$ cat config.mk
export PLATFORM = ihp-sg13g2
export DESIGN_NAME = umem_arbiter
export DESIGN_NICKNAME = d
export VERILOG_FILES = /design/src/rtl/umem_arbiter.sv
export SDC_FILE = /design/constraint.sdc
export NUM_CORES = 1
export LEC_CHECK = 0
export BUFFER_PORTS_ARGS = -buffer_cell sg13g2_buf_2
export CAP_MARGIN = 30
export CELL_PAD_IN_SITES_DETAIL_PLACEMENT = 1
export CELL_PAD_IN_SITES_GLOBAL_PLACEMENT = 2
export CORE_MARGIN = 24
export CORE_UTILIZATION = 35
export CTS_CLUSTER_DIAMETER = 40
export DETAILED_ROUTE_END_ITERATION = 8
export PLACE_DENSITY = 0.85
export REMOVE_ABC_BUFFERS = 1
export SETUP_SLACK_MARGIN = 0.15
export SYNTH_ARGS = -nofsm -noshare
export SYNTH_HDL_FRONTEND = slang
export SYNTH_SLANG_ARGS = --single-unit
$ cat constraint.sdc
create_clock -name clk -period 3.31 [get_ports clk]
set_input_delay 0.1655 -clock clk [delete_from_list [all_inputs] [get_ports clk]]
set_output_delay 0.1655 -clock clk [all_outputs]
set_load 0.05 [all_outputs]
$ cat src/rtl/umem_arbiter.sv
// rtl/umem_arbiter.sv - fetch/data arbiter and access sequencer for the unified byte memory
module umem_arbiter #(
    parameter int MEM_BYTES  = 256,
    parameter int MAX_STREAK = 4
) (
    input  logic        clk,
    input  logic        rst,
    input  logic        if_req,
    input  logic [31:0] if_addr,
    output logic        if_valid,
    output logic [31:0] if_rdata,
    output logic        if_err,
    input  logic        d_req,
    input  logic        d_we,
    input  logic [1:0]  d_size,
    input  logic        d_unsigned,
    input  logic [31:0] d_addr,
    input  logic [31:0] d_wdata,
    output logic        d_valid,
    output logic [31:0] d_rdata,
    output logic        d_err,
    output logic [31:0] mem_addr,
    output logic        mem_re,
    output logic        mem_we,
    output logic        mem_half,
    output logic        mem_byte,
    output logic        mem_fetch,
    output logic [31:0] mem_wdata,
    input  logic [31:0] mem_rdata
);

    typedef enum logic [1:0] {IDLE, ACC_F, ACC_D} state_t;

    state_t      state;
    logic [31:0] lat_addr;
    logic [31:0] lat_wdata;
    logic        lat_we;
    logic        lat_uns;
    logic [1:0]  lat_size;
    logic [3:0]  streak;

    logic f_elig, d_elig, grant_f, grant_d, f_bad, d_bad, acc_f, acc_d;

    // Bounds use a 33-bit last-byte address so accesses near 2^32 cannot wrap into range
    function automatic logic bad_access(input logic [31:0] addr, input logic [1:0] size);
        logic [32:0] last;
        logic        mis;
        case (size)
            2'd0:    begin last = {1'b0, addr};          mis = 1'b0;             end
            2'd1:    begin last = {1'b0, addr} + 33'd1;  mis = addr[0];          end
            default: begin last = {1'b0, addr} + 33'd3;  mis = (addr[1:0] != 2'b00); end
        endcase
        return (size == 2'd3) || mis || (last > 33'(MEM_BYTES - 1));
    endfunction

    function automatic logic [31:0] extend(input logic [31:0] r, input logic [1:0] size,
                                           input logic uns);
        case (size)
            2'd0:    return uns ? {24'd0, r[7:0]}  : {{24{r[7]}}, r[7:0]};
            2'd1:    return uns ? {16'd0, r[15:0]} : {{16{r[15]}}, r[15:0]};
            default: return r;
        endcase
    endfunction

    // A port whose response is on the wire this cycle is masked so it is not served twice
    assign f_elig  = if_req && !if_valid;
    assign d_elig  = d_req && !d_valid;
    assign grant_d = (state == IDLE) && d_elig && (!f_elig || streak != 4'(MAX_STREAK));
    assign grant_f = (state == IDLE) && f_elig && !grant_d;
    assign f_bad   = bad_access(if_addr, 2'd2);
    assign d_bad   = bad_access(d_addr, d_size);

    assign acc_f     = (state == ACC_F);
    assign acc_d     = (state == ACC_D);
    assign mem_fetch = acc_f;
    assign mem_re    = !rst && (acc_f || (acc_d && !lat_we));
    assign mem_we    = !rst && acc_d && lat_we;
    assign mem_half  = acc_d && (lat_size == 2'd1);
    assign mem_byte  = acc_d && (lat_size == 2'd0);
    assign mem_addr  = (acc_f || acc_d) ? lat_addr : 32'd0;
    assign mem_wdata = (acc_d && lat_we) ? lat_wdata : 32'd0;

    always_ff @(posedge clk) begin
        if (rst) begin
            state     <= IDLE;
            streak    <= 4'd0;
            lat_addr  <= 32'd0;
            lat_wdata <= 32'd0;
            lat_we    <= 1'b0;
            lat_uns   <= 1'b0;
            lat_size  <= 2'd0;
            if_valid  <= 1'b0;
            if_rdata  <= 32'd0;
            if_err    <= 1'b0;
            d_valid   <= 1'b0;
            d_rdata   <= 32'd0;
            d_err     <= 1'b0;
        end else begin
            if_valid <= 1'b0;
            d_valid  <= 1'b0;

            if (!if_req || grant_f)
                streak <= 4'd0;
            else if (grant_d && streak < 4'(MAX_STREAK))
                streak <= streak + 4'd1;

            case (state)
                IDLE: begin
                    if (grant_f) begin
                        if (f_bad) begin
                            if_valid <= 1'b1;
                            if_err   <= 1'b1;
                            if_rdata <= 32'd0;
                        end else begin
                            lat_addr <= if_addr;
                            state    <= ACC_F;
                        end
                    end else if (grant_d) begin
                        if (d_bad) begin
                            d_valid <= 1'b1;
                            d_err   <= 1'b1;
                            d_rdata <= 32'd0;
                        end else begin
                            lat_addr  <= d_addr;
                            lat_wdata <= d_wdata;
                            lat_we    <= d_we;
                            lat_uns   <= d_unsigned;
                            lat_size  <= d_size;
                            state     <= ACC_D;
                        end
                    end
                end
                ACC_F: begin
                    if_rdata <= mem_rdata;
                    if_err   <= 1'b0;
                    if_valid <= 1'b1;
                    state    <= IDLE;
                end
                ACC_D: begin
                    d_rdata <= lat_we ? 32'd0 : extend(mem_rdata, lat_size, lat_uns);
                    d_err   <= 1'b0;
                    d_valid <= 1'b1;
                    state   <= IDLE;
                end
                default: state <= IDLE;
            endcase
        end
    end

endmodule
==> reports/metrics.yaml <==
clkLatencyLatePin_ps: 370
place_congestion: 0.545
worstPathMaxFanout: 8
fin_tns_setup_ps: 0
synth-seq-area-share_pct: 51.4
rsz0062_at_grt: "no"
placementRows: 51
synth_area_um2: 13500
hold_viol_final: 0
root_buffer: "buf_8"
startpoint_type: "flip-flop"
synth_xor_xnor_area_share_pct: 0.429
syn-mean-instance-area_um2: 16.0
fin_util_pct: 51.6
synth_top_area_cell: "dfrbpq_1"
status: "finished with violations"
worstPathCellList: "nor2_1, nand3b_1, a21oi_1, inv_1, a221oi_1, buf_1, buf_1, buf_1, a21o_1, a21oi_1, dlygate4sd3_1"
holdCritPathClass: "input port to flip-flop"
dr.pass1.iters: 5
instances_no_fill: 1402
setup_viol: 0
first_global_vias: 8299
crit_type: "flip-flop to flip-flop"
ir_drop_v: 0.00398
post-dp-hpwl_mm: 33.1
vias: 7519
cp.arrival_ps: 2570
synth-compound-area-share_pct: 14.6
crit_family: "buffers and inverters"
drv_cap: 0
cts_tree: "built"
drv_fanout: 1
core_area_um2: 37800
n_tap_cell: 0
synthTopCellsByArea: "dfrbpq_1, and2_1, a21oi_1"
antenna_found_initial: 0
vias_per_cell: 5.36
cts_num_sinks: 142
report.power.total_mw: 4.65
htree_levels: 5
cpMaxStageDelayCell: "dlygate4sd3_1"
period_needed_ps: 2320
synth_top_area_share_pct: 51.4
die_h_um: 245
drv_slew: 0
wl_mm: 41.2
violations: "fanout limit"
synth_warnings: 1
clkTransAtPathRegs_ps: 30
cts_buffers: 49
pwr_density_cell_nw_per_um2: 238
hold_slack_ps: 22.0
cts_resized: 0
antenna_cells: 0
muxShareOfSynthArea_pct: 1.21
fillers: 2650
placed_cells: 1274
synth-main-ff-cell: "dfrbpq_1"
fin_skew_ps: 7.13
p_leak_nw: 1130
synthCells: 846
area_delta_synth_final_pct: 44.4
cts.path.max_buffers: 3
ant_nets: 0
grt_pass1_wl_mm: 61.1
initial_core_util_pct: 35.7
yosysMostFrequentCell: "dfrbpq_1"
grt.total_usage_pct: 9.04
path_buf_inv: 5
cp_slowest_stage_delay_ps: 380
grt_overflow: 0
endpoint_kind: "flip-flop"
synth_comb_area_leader: "simple AND/OR/NAND/NOR gates"
fin_crit_sh_pct: 70.2
die_w_um: 245
dieArea_um2: 59800
layout.nets: 1526
synth-simple-area-share_pct: 24.8
crit_top_cell: "buf_1"
drc: 0
tightestPinTransition_ps: 529
synth-seq-cells: 142
slew_headroom_pct: 78.9
synth_common_cells: "dfrbpq_1, nand2_1, and2_1"
required_ps: 3560
grt_max_degree: 17
first_iter_violations: 375
synthDistinctLibCells: 32
max_freq_ghz: 0.430
io_pins: 273
wl_per_cell_um: 29.4
io_buffers: 272
drive_above_1_share_pct: 23.2
## routing by layer
metal   up-vias  routed length [um]  track usage [%]
Metal1     3952                   -                -
Metal2     3477               21700             21.9
Metal3       90               19000             14.9
Metal5        -                   0                0
Metal4        0                 567            0.125
## area by class of cell
class                      instances  area, um2  share of cell area (%)
timing repair buffer             425       4170                    21.4
inverter                          44        240                    1.23
tie                              142       1030                    5.28
clock inverter                    14       76.2                   0.390
clock buffer                      49       1500                    7.71
sequential                       142       6960                    35.6
multi-input combinational        586       5540                    28.4
## path summary, 6_finish.rpt
| check | cells past startpoint | from | end | slack [ps] |
|---|---|---|---|---|
| max | 11 | state[0]$_SDFFE_PP0P_ | lat_wdata[20]$_SDFFE_PP0P_ | 990 |
| min | 3 | d_wdata[11] | lat_wdata[11]$_SDFFE_PP0P_ | 20 |
| max reg2reg | 11 | state[0]$_SDFFE_PP0P_ | lat_wdata[20]$_SDFFE_PP0P_ | 990 |
| min reg2reg | 1 | lat_addr[19]$_SDFFE_PP0P_ | lat_addr[19]$_SDFFE_PP0P_ | 270 |
## registers in the layout, indices dropped and copies added, names as in the netlist, 2 cells and up
signal     cells
d_rdata       32
if_rdata      32
lat_addr      32
lat_wdata     32
streak         4
lat_size       2
state          2
## tightest hold or removal path: stages
cell and delay, ps:
buf_2 60, nand3_1 50, a21oi_1 70
## kinds of logic after synthesis
family | after synthesis
AOI/OAI and AO/OA | 195
xor gates and xnor gates | 4
buffers and inverters | 117
DFF | 142
muxes | 9
other | 1
and+or+nand+nor | 378
## metrics by stage
stage	area, um2	setup slack (ps)
after floorplan	13800	223
after global placement	16900	967
after detailed placement	16900	936
after CTS	19500	974
after global routing	19500	757
final	19500	985
## layout by cell type, fill, tap and decap left out, types with 3 or more instances in the layout
cell type	synthesis	routed
inv_1	44	58
dlygate4sd3_1	0	65
tiehi	1	142
and4_1	9	9
nand2_1	85	85
buf_16	0	16
or2_1	4	4
dfrbpq_1	142	142
xnor2_1	3	3
o21ai_1	63	63
nand2b_1	4	4
a21o_1	46	46
nand3_1	74	74
buf_1	50	87
nor2b_1	14	14
buf_2	6	273
a221oi_1	4	4
nor2_1	27	27
nand4_1	12	12
nor3_1	53	53
nor4_1	9	9
buf_8	12	33
mux2_1	9	9
a22oi_1	3	3
and2_1	80	80
a21oi_1	77	77
## what timing repair did
item | CTS | global route
hold buffers | 65 | 0
endpoints found under the hold margin | 71 | 0
setup buffers | 0 | 0
## power breakdown
part           switching [mW]  internal (mW)  total, mW
clock                   0.646           1.44       2.09
sequential            0.00129           2.33       2.33
combinational           0.119          0.105      0.224
total                   0.767           3.88       4.65
Note: power is estimated with default switching activity, not from simulation.
